===== src/rtl/comparators_pkg.sv =====
// Shared constants and FSM state type for the comparator group's streaming blocks.
package comparators_pkg;

    localparam int DEFAULT_WIDTH = 12;
    localparam int DEFAULT_IDX_W = 8;

    typedef enum logic {
        START,
        ACCUM
    } state_t;

endpackage


===== src/rtl/argmin_cell.sv =====
// Combinational compare-and-select: keeps the held minimum unless the new sample is strictly smaller.
module argmin_cell
    import comparators_pkg::*;
#(
    parameter int WIDTH = DEFAULT_WIDTH,
    parameter int IDX_W = DEFAULT_IDX_W
) (
    input  logic [WIDTH-1:0] cur_min,
    input  logic [IDX_W-1:0] cur_idx,
    input  logic [WIDTH-1:0] in_data,
    input  logic [IDX_W-1:0] pos,
    output logic [WIDTH-1:0] next_min,
    output logic [IDX_W-1:0] next_idx
);

    logic take;

    // Strict less-than so that ties keep the earlier index.
    assign take     = in_data < cur_min;
    assign next_min = take ? in_data : cur_min;
    assign next_idx = take ? pos : cur_idx;

endmodule


===== src/rtl/stream_argmin.sv =====
// Streaming per-frame minimum/argmin tracker with a single-entry valid/ready result register.
module stream_argmin
    import comparators_pkg::*;
#(
    parameter int WIDTH = DEFAULT_WIDTH,
    parameter int IDX_W = DEFAULT_IDX_W
) (
    input  logic             clk,
    input  logic             arst,
    input  logic             in_valid,
    output logic             in_ready,
    input  logic [WIDTH-1:0] in_data,
    input  logic             in_last,
    output logic             out_valid,
    input  logic             out_ready,
    output logic [WIDTH-1:0] out_min,
    output logic [IDX_W-1:0] out_idx,
    output logic             out_ovf
);

    localparam logic [IDX_W-1:0] POS_MAX = {IDX_W{1'b1}};

    state_t           state_q, state_d;
    logic [WIDTH-1:0] cur_min_q, cur_min_d;
    logic [IDX_W-1:0] cur_idx_q, cur_idx_d;
    logic [IDX_W-1:0] pos_q, pos_d;
    logic             full_q, full_d;
    logic             ovf_q, ovf_d;
    logic             out_valid_q, out_valid_d;
    logic [WIDTH-1:0] out_min_q, out_min_d;
    logic [IDX_W-1:0] out_idx_q, out_idx_d;
    logic             out_ovf_q, out_ovf_d;

    logic             accept;
    logic [WIDTH-1:0] cell_min;
    logic [IDX_W-1:0] cell_idx;

    assign in_ready = !(out_valid_q && !out_ready);
    assign accept   = in_valid && in_ready;

    argmin_cell #(
        .WIDTH (WIDTH),
        .IDX_W (IDX_W)
    ) u_cell (
        .cur_min  (cur_min_q),
        .cur_idx  (cur_idx_q),
        .in_data  (in_data),
        .pos      (pos_q),
        .next_min (cell_min),
        .next_idx (cell_idx)
    );

    // full_q marks that index POS_MAX has been used, so only a sample beyond it flags overflow.
    always_comb begin
        state_d     = state_q;
        cur_min_d   = cur_min_q;
        cur_idx_d   = cur_idx_q;
        pos_d       = pos_q;
        full_d      = full_q;
        ovf_d       = ovf_q;
        out_valid_d = out_valid_q;
        out_min_d   = out_min_q;
        out_idx_d   = out_idx_q;
        out_ovf_d   = out_ovf_q;

        if (accept) begin
            if (state_q == START) begin
                cur_min_d = in_data;
                cur_idx_d = '0;
                pos_d     = IDX_W'(1);
                full_d    = 1'b0;
                ovf_d     = 1'b0;
                state_d   = ACCUM;
            end else begin
                cur_min_d = cell_min;
                cur_idx_d = cell_idx;
                if (pos_q == POS_MAX) begin
                    full_d = 1'b1;
                    ovf_d  = ovf_q | full_q;
                end else begin
                    pos_d = pos_q + IDX_W'(1);
                end
            end
        end

        // The published result already includes the sample accepted this cycle.
        if (accept && in_last) begin
            out_valid_d = 1'b1;
            out_min_d   = cur_min_d;
            out_idx_d   = cur_idx_d;
            out_ovf_d   = ovf_d;
            state_d     = START;
        end else if (out_ready) begin
            out_valid_d = 1'b0;
        end
    end

    always_ff @(posedge clk or posedge arst) begin
        if (arst) begin
            state_q     <= START;
            cur_min_q   <= '0;
            cur_idx_q   <= '0;
            pos_q       <= '0;
            full_q      <= 1'b0;
            ovf_q       <= 1'b0;
            out_valid_q <= 1'b0;
            out_min_q   <= '0;
            out_idx_q   <= '0;
            out_ovf_q   <= 1'b0;
        end else begin
            state_q     <= state_d;
            cur_min_q   <= cur_min_d;
            cur_idx_q   <= cur_idx_d;
            pos_q       <= pos_d;
            full_q      <= full_d;
            ovf_q       <= ovf_d;
            out_valid_q <= out_valid_d;
            out_min_q   <= out_min_d;
            out_idx_q   <= out_idx_d;
            out_ovf_q   <= out_ovf_d;
        end
    end

    assign out_valid = out_valid_q;
    assign out_min   = out_min_q;
    assign out_idx   = out_idx_q;
    assign out_ovf   = out_ovf_q;

endmodule

===== config.mk =====
export PLATFORM = asap7
export DESIGN_NAME = stream_argmin
export DESIGN_NICKNAME = d
export VERILOG_FILES = /design/src/rtl/comparators_pkg.sv /design/src/rtl/argmin_cell.sv /design/src/rtl/stream_argmin.sv
export SDC_FILE = /design/constraint.sdc
export NUM_CORES = 1
export LEC_CHECK = 0
export BUFFER_PORTS_ARGS = -buffer_cell BUFx2_ASAP7_75t_R
export CAP_MARGIN = 10
export CORE_UTILIZATION = 54
export CORNER = TC
export CTS_BUF_LIST = BUFx2_ASAP7_75t_R
export CTS_CLUSTER_SIZE = 8
export DETAILED_ROUTE_END_ITERATION = 7
export GPL_TIMING_DRIVEN = 0
export MAX_ROUTING_LAYER = M5
export PLACE_DENSITY_LB_ADDON = 0.08
export SLEW_MARGIN = 30
export SYNTH_ARGS = -nofsm -noshare
export SYNTH_HDL_FRONTEND = slang
export SYNTH_SLANG_ARGS = --single-unit

===== constraint.sdc =====
# times in ps, capacitances in fF
create_clock -name clk -period 310 [get_ports clk]
set_input_delay 77.5 -clock clk [delete_from_list [all_inputs] [get_ports clk]]
set_output_delay 77.5 -clock clk [all_outputs]
set_load 2 [all_outputs]

==> qor.txt, run 1 <==
Status = complete, but fails checks
Failing checks = setup timing
Share of synthesized registers carrying an async set or reset = 1.000
Clock latency on the worst-skew pair = 59 ps
Cell Rows = 32
Clock slew at reported path FFs = 48 ps
WL/cell = 1.812 um
Post-synthesis register bit count = 53
FILL cells = 426
Commonest cells post-synth = DFFASRHQNx1, INVx1, OA21x2
Synth-to-Final Area Change = 25.10%
Layout Skew = 6.213 ps
Post-synthesis cell type count = 32
DP Worst Slack = -68.01 ps
M3 WL = 413 um
Max-slew headroom = 0.7874
Worst Path Required = 355 ps
HP Class = in2async
Yosys warnings = 1
CTS tree = done
Die Area = 117.5 um^2
Period utilization = 1.120
Buffers on Ports = 39
CTS H-Tree Depth = 2
Syn Inst Count = 292
Fin. Hold Viols = 0
Leak = 0.03748 uW
Max Cap Viol = 0
Dominant synthesized flop cell = DFFASRHQNx1
Core Footprint = 76.05 um^2
Max-slew violations = 0
Proportion of layout cells with a drive suffix above 1 = 0.4034
Setup crit start kind = flop
Num CTS Buffers = 5
Largest net degree at the start of global routing = 23
Drt pass-1 iters = 3
Critical-path cell with the highest stage delay = DFFASRHQNx1
Setup Crit Path Kind = reg2reg
Fmax = 2.881 GHz
Synth top area cells = DFFASRHQNx1, OA21x2, AO21x1
WL final = 866 um
Final worst slack = -37.05 ps
Design area = 52.82 um^2
Routed M4 length = 90 um
RePlAce Congestion = 0.5911
Initial Util = 0.5552
Vias in the first global route = 2935
Cell area after synthesis = 42.22 um^2
Clock Path Buffers = 2
Placed Area = 49.81 um^2
Core Util, Final = 0.6946
Synth top area share = 0.4758
GRT Resource Usage Total = 0.1175
DRT iter0 DRCs = 50
Family with the most delay on the worst path = compound AO/OA/AOI/OAI gates
Cell Chain, Critical Path = XOR2x2 -> OA211x2 -> OA211x2 -> OA21x2 -> BUFx3 -> NOR2x2 -> BUFx6f -> OA21x2 -> OA21x2
Residual DRC = 0
Slew at the pin closest to its max-slew limit = 68.03 ps
DR vias/cell = 6.879
Grt ovf = 0
CP Buf/Inv Count = 2
Crit Path Max Fanout = 7
Routed vias = 3288
Seq/Total Area, Yosys = 0.4758
HPWL after DPL = 594.2 um
Data arrival, critical path = 392 ps
RSZ-0062 raised after global routing = true
Critical path capture point type = flop
Io pins = 40
DRT M2 WL = 337 um
Cell with the most instances after synthesis = DFFASRHQNx1
VDD IR max = 0.003897 V
Power Dens Cells = 13670 nW/um^2
Clock sinks = 53
Min cycle time layout = 347.1 ps
First-pass GRT wire length = 1.405 mm
Setup Viol. Count Final = 40
Final ANT Viol Nets = 0
Most used cell, CP = OA21x2
Die W = 10.84 um
Post-synth top area cell = DFFASRHQNx1
Nets = 430
Syn avg cell area = 0.1446 um^2
Ant. Diodes = 0
Slowest stage delay, CP = 81 ps
Height of the chip = 10.84 um
CTS root buf = BUFx2
-- cells by family (layout without fill, tap and decap cells) --
logic type	count (synthesis)	in the layout	synth area share
XOR/XNOR	8	8	0.03073
other	1	53	0.001036
AND/OR/NAND/NOR	55	55	0.1153
AO/OA/AOI/OAI	112	113	0.2901
flip-flops	53	53	0.4758
buffers and inverters	60	129	0.07769
adder cells (fa/ha/maj)	3	3	0.009323
-- timing repair --
item | CTS | global route
pin swaps | 2 | 2
setup buffers | 11 | 5
cloned | 4 | 1
endpoints found under the setup margin | 39 | 43
resized for setup | 12 | 6
hold buffers | 0 | 0
-- cell type report --
type                            count  area, um^2  area share
Sequential cell                    53       20.09      0.3803
Multi-Input combinational cell    179       19.10      0.3616
Timing Repair Buffer               61       5.293      0.1002
Tie cell                           53       2.318     0.04389
Inverter                           44       1.939     0.03671
Tap cell                           64       1.866     0.03533
Buffer                             16       1.648     0.03119
Clock buffer                        5      0.3645    0.006900
Clock inverter                      3      0.2041    0.003864
-- cells in the final DEF, fill, tap and decap left out --
cell          n
XOR2x1        1
AND4x1        1
XOR2x2        6
INVx1        43
OAI22x1       7
AO21x1       26
OA22x2        6
AO221x1       2
INVx2         3
NOR2x2        2
OA211x2       6
AO211x2       1
INVx4         1
AOI21x1       1
OR3x1        20
BUFx2        53
AND2x2        3
BUFx4f        1
BUFx12f       2
OR5x1         1
XNOR2x2       1
AND2x4        1
TIEHIx1      53
OR2x2         6
OR3x2         1
AO21x2        1
NOR2x1        2
DFFASRHQNx1  53
MAJx2         3
AND3x1        6
AO22x1        2
NAND2x1      11
BUFx6f        9
OR4x1         1
OAI21x1       9
BUFx3        17
OA21x2       44
AO32x1        8
-- report_power, final --
| part | internal, uW | switching (uW) |
|---|---|---|
| sequential | 242 | 34.2 |
| clock | 20.0 | 66.7 |
| combinational | 190 | 169 |
-- per-layer routing --
metal  global-route usage  up-vias  part of all wire
M4                0.01939       27              0.10
M1                      -     1194                 -
M5                0.02708        0             0.029
M3                 0.1752      244              0.48
M6                      -        0                 0
M2                 0.2214     1823              0.39
M7                      -        -                 0
-- through the flow --
step	cells	total power (uW)	hold slack, ps	setup TNS (ps)
after floorplan	344	531.7	54.23	-447.5
after global placement	447	591.2	56.88	-2006
after detailed placement	449	596.2	56.46	-2029
after CTS	472	711.4	19.39	-1053
after global routing	478	746.9	17.51	-1384
final	478	722.1	20.68	-1087
-- state kept, by name (all words and copies together), names as in the netlist --
register	flops
pos_q	8
full_q	1
out_ovf	1
cur_idx_q	8
out_valid	1
cur_min_q	12
out_idx	8
out_min	12
state_q	1
ovf_q	1
-- worst paths after layout --
check                                          end                   start  depth (start not counted)  slack [ps]
max                         out_min[1]$_DFFE_PP0P_  cur_min_q[7]$_DFF_PP0_                          9         -37
min                         out_min[4]$_DFFE_PP0P_                    arst                          2          21
max reg2reg                 out_min[1]$_DFFE_PP0P_  cur_min_q[7]$_DFF_PP0_                          9         -37
min reg2reg                        ovf_q$_DFF_PP0_         ovf_q$_DFF_PP0_                          1          54
max in group asynchronous  cur_min_q[10]$_DFF_PP0_                    arst                          3         224
min in group clk               out_ovf$_DFFE_PP0P_                 in_last                          3          49
Note: power is estimated with default switching activity, not from simulation.
==> run 2: changes to the inputs <==
Settings changed: RECOVER_POWER set to 100.
Clock period 310 ps to 290 ps, I/O delays scaled along.
==> qor.txt, run 2 (synthesis results as in run 1) <==
DP Worst Slack = -82.74 ps
Buffers on Ports = 39
R2R Setup Slk = -59 ps
Min cycle time layout = 348.5 ps
Period utilization = 1.202
FILL cells = 447
M3 WL = 423 um
Top Layer Used = M5
Vias in the first global route = 2950
Worst-case reg-to-reg path depth = 8
WL final = 867 um
VDD IR max = 0.004427 V
CTS Hold Bufs = 0
Clock Path Buffers = 2
Cell Rows = 32
Initial Util = 0.5552
Clock slew at reported path FFs = 48 ps
Crit Reg-Reg Endpoint = cur_idx_q[0]$_DFF_PP0_
Critical Path Start = cur_min_q[6]$_DFF_PP0_
Routed M4 length = 91 um
Layout Skew = 7.467 ps
Power Dens Cells = 14580 nW/um^2
WL/cell = 1.814 um
Final ANT Viol Nets = 0
HP Class = in2async
RePlAce Congestion = 0.5950
Routed vias = 3235
Die W = 10.84 um
DR vias/cell = 6.768
Placed cells = 449
Fin. Hold Viols = 0
CTS root buf = BUFx2
Largest net degree at the start of global routing = 22
HPWL after DPL = 596.1 um
Setup Crit Path Kind = reg2reg
Worst R2R Start = cur_min_q[6]$_DFF_PP0_
Status = complete, but fails checks
Num CTS Buffers = 5
Max Cap Viol = 0
Ant. Diodes = 0
Critical path capture point type = flop
Failing checks = setup timing
Nets = 430
Die Area = 117.5 um^2
End of the critical path = cur_idx_q[0]$_DFF_PP0_
Worst Path Required = 327 ps
Core Footprint = 76.05 um^2
DRT iter0 DRCs = 92
WHS = 30.41 ps
DRT M2 WL = 331 um
Max-slew violations = 0
Final worst slack = -58.54 ps
CTS tree = done
Max-slew headroom = 0.6545
Setup crit start kind = flop
Clock sinks = 53
Synth-to-Final Area Change = 24.38%
Commonest non-fill, non-tap cell in the layout = BUFx2
Slew at the pin closest to its max-slew limit = 110.6 ps
Height of the chip = 10.84 um
RSZ-0062 raised after global routing = true
Io pins = 40
Proportion of layout cells with a drive suffix above 1 = 0.4010
Drt pass-1 iters = 4
Grt ovf = 0
Crit Path Max Fanout = 6
Data arrival, critical path = 385 ps
Leak = 0.03673 uW
CTS H-Tree Depth = 2
Residual DRC = 0
Most frequent cells in the layout = BUFx2, DFFASRHQNx1, TIEHIx1, INVx1, OA21x2
Setup Viol. Count Final = 42
Clock latency on the worst-skew pair = 59 ps
Fmax = 2.869 GHz
First-pass GRT wire length = 1.379 mm
GRT Resource Usage Total = 0.1145
Fin cells = 478
-- run 2: worst min-delay path by stage --
stage,to
final,cur_min_q[3]$_DFF_PP0_
after global routing,cur_min_q[3]$_DFF_PP0_
after CTS,cur_min_q[3]$_DFF_PP0_
after detailed placement,ovf_q$_DFF_PP0_
after global placement,ovf_q$_DFF_PP0_
after floorplan,ovf_q$_DFF_PP0_
-- run 2: metal layers --
layer,track usage,vias to the layer above
M7,-,-
M6,-,0
M5,0.01944,0
M4,0.02006,29
M3,0.1749,241
M2,0.2154,1773
M1,-,1192
-- run 2: timing repair --
action                                  4_1_cts  5_1_grt
hold endpoints to repair                      0        0
gates resized for setup                       9       13
endpoints found under the setup margin       44       44
pin swaps                                     1        1
setup buffers                                12        7
cloned                                        1        2
-- run 2: area by class of cell --
| cell class | count | area (um^2) | area share |
|---|---|---|---|
| Buffer | 15 | 1.502 | 0.02860 |
| Inverter | 44 | 1.925 | 0.03665 |
| Sequential cell | 53 | 20.09 | 0.3826 |
| Clock inverter | 2 | 0.1166 | 0.002221 |
| Clock buffer | 6 | 0.4374 | 0.008329 |
| Tap cell | 64 | 1.866 | 0.03554 |
| Timing Repair Buffer | 63 | 5.263 | 0.1002 |
| Multi-Input combinational cell | 178 | 19.00 | 0.3617 |
| Tie cell | 53 | 2.318 | 0.04414 |
-- run 2: stage by stage --
step / util / power (uW) / setup TNS, ps / area (um^2)
final: 0.6906 / 765.9 / -1974 / 52.52
after floorplan: - / 570.4 / -1066 / 44.61
after global placement: 0.6486 / 633.6 / -2796 / 49.32
after global routing: 0.6906 / 792.2 / -2178 / 52.52
after detailed placement: 0.6557 / 638.7 / -2838 / 49.86
after CTS: 0.6806 / 754.6 / -1853 / 51.76
-- run 2: worst max-delay path, stage by stage, from the launching register on --
cell and delay [ps]:
DFFASRHQNx1 80, XOR2x1 31, OA211x2 40, OA211x2 39, OA21x2 29, BUFx6f 20
OR3x2 43, OA22x2 30, OAI22x1 14
-- run 2: power breakdown --
group	switching, uW	internal (uW)
Sequential	36.2	259
Combinational	180	201
Clock	66.7	23.0
Total	283	483
==> run 3: changes to the inputs <==
Settings changed: CORE_UTILIZATION 54 to 53, MAX_ROUTING_LAYER M5 to unset, SKIP_LAST_GASP set to 1.
==> qor.txt, run 3 (synthesis results as in run 1) <==
Routed vias = 3190
Slew at the pin closest to its max-slew limit = 130.4 ps
Die W = 10.93 um
Period utilization = 1.201
GRT Resource Usage Total = 0.09005
Fmax = 2.871 GHz
M2 GRT Util = 0.2231
Setup Viol. Count Final = 42
Max-slew headroom = 0.5926
Crit Path Max Fanout = 6
Grt M3 use = 0.1731
HP Class = in2async
R2R Setup Slk = -58 ps
Clock sinks = 53
Residual DRC = 0
Worst Path Required = 329 ps
Drt pass-1 iters = 4
Most used cell, CP = OA211x2
HPWL after DPL = 603.2 um
M4 GRT Util = 0.02360
CTS root buf = BUFx2
CTS tree = done
Nets = 430
WHS = 35.16 ps
Largest net degree at the start of global routing = 23
First-pass GRT wire length = 1.391 mm
Critical Path Start = cur_min_q[7]$_DFF_PP0_
Worst R2R Start = cur_min_q[7]$_DFF_PP0_
Cell Chain, Critical Path = XOR2x2 -> OA211x2 -> OA211x2 -> OA21x2 -> BUFx6f -> OR3x2 -> OA22x2 -> OAI22x1
Min cycle time layout = 348.4 ps
DRT iter0 DRCs = 128
Clock latency on the worst-skew pair = 60 ps
Critical path capture point type = flop
Synth-to-Final Area Change = 23.76%
Status = complete, but fails checks
Leak = 0.03649 uW
Crit Reg-Reg Endpoint = cur_idx_q[4]$_DFF_PP0_
Failing checks = setup timing
CTS H-Tree Depth = 2
M3 WL = 409 um
Layout Skew = 6.970 ps
Clock Path Buffers = 2
Io pins = 40
Most Crowded Layer GR = M2
Cell Rows = 32
Core Footprint = 76.52 um^2
VDD IR max = 0.004312 V
Setup TNS = -1973 ps
Worst-case reg-to-reg path depth = 8
Power Dens Cells = 14480 nW/um^2
Num CTS Buffers = 5
Final Power = 756.8 uW
Routed M4 length = 83 um
Die Area = 119.4 um^2
Final ANT Viol Nets = 0
RePlAce Congestion = 0.5433
Critical-path cell with the highest stage delay = DFFASRHQNx1
Commonest non-fill, non-tap cell in the layout = BUFx2
Most frequent cells in the layout = BUFx2, DFFASRHQNx1, TIEHIx1, INVx1, OA21x2
Clock slew at reported path FFs = 48 ps
Core Util, Final = 0.6829
Buffers on Ports = 39
Initial Util = 0.5518
FILL cells = 426
Max Cap Viol = 0
WL final = 859 um
Ant. Diodes = 0
RSZ-0062 raised after global routing = true
Grt ovf = 0
Max-slew violations = 0
Height of the chip = 10.93 um
Fin. Hold Viols = 0
WL/cell = 1.797 um
DR vias/cell = 6.674
DRT M2 WL = 341 um
Slowest stage delay, CP = 81 ps
Proportion of layout cells with a drive suffix above 1 = 0.3986
Vias in the first global route = 2920
Setup crit start kind = flop
Setup Crit Path Kind = reg2reg
Final worst slack = -58.35 ps
Data arrival, critical path = 387 ps
-- run 3: cell count changes in the layout (fill, tap and decap cells not counted), sizes merged --
cell | before | now
BUF | 84 | 83
INV | 46 | 47
-- run 3: where the power goes --
group | internal [uW] | switching (uW) | leakage (uW)
combinational | 193 | 176 | 0.0270
sequential | 259 | 36.9 | 0.00894
clock | 21.7 | 69.8 | 0.000546
total | 474 | 283 | 0.0365
-- run 3: how the worst max path moves through the flow --
stage / end / slack [ps] / cells after the start
finish: cur_idx_q[4]$_DFF_PP0_ / -58 / 8
global route: cur_idx_q[0]$_DFF_PP0_ / -63 / 8
CTS: cur_idx_q[2]$_DFF_PP0_ / -56 / 8
detailed placement: cur_idx_q[2]$_DFF_PP0_ / -81 / 9
global placement: cur_idx_q[3]$_DFF_PP0_ / -81 / 9
floorplan: cur_idx_q[3]$_DFF_PP0_ / -43 / 8
-- run 3: layout make-up --
type / instances / area (um^2) / area share
clock buffer: 5 / 0.3645 / 0.006975
multi-input combinational: 178 / 19.00 / 0.3636
inverter: 44 / 1.925 / 0.03683
timing repair buffer: 63 / 5.045 / 0.09654
clock inverter: 3 / 0.2041 / 0.003906
tap: 64 / 1.866 / 0.03571
buffer: 15 / 1.443 / 0.02762
tie: 53 / 2.318 / 0.04436
sequential: 53 / 20.09 / 0.3845
-- run 3: what timing repair did --
item                       4_1_cts  5_1_grt
resized for setup               11        5
hold buffers                     0        0
setup buffers                   14        7
setup endpoints to repair       44       44
pin swaps                        5       16
hold endpoints to repair         0        0
gates cloned                     2        0
-- run 3: worst max-delay path: cells and delay by family (launching register included) --
kind | cells | cell delay, ps
buffers and inverters | 1 | 20
AO/OA/AOI/OAI | 5 | 149
AND/OR/NAND/NOR | 1 | 42
flip-flops | 1 | 81
XOR/XNOR | 1 | 35
-- run 3: through the flow --
stage | cells | area (um^2) | worst slack [ps]
global route | 478 | 52.25 | -62.60
CTS | 473 | 52.15 | -55.97
detailed placement | 449 | 49.83 | -80.86
floorplan | 344 | 44.61 | -42.75
global placement | 447 | 49.32 | -80.87
finish | 478 | 52.25 | -58.35
-- run 3: routing by layer --
layer	part of all wire	vias to the layer above
M6	0	0
M5	0.028	0
M7	0	-
M1	-	1192
M4	0.097	28
M3	0.48	204
M2	0.40	1766
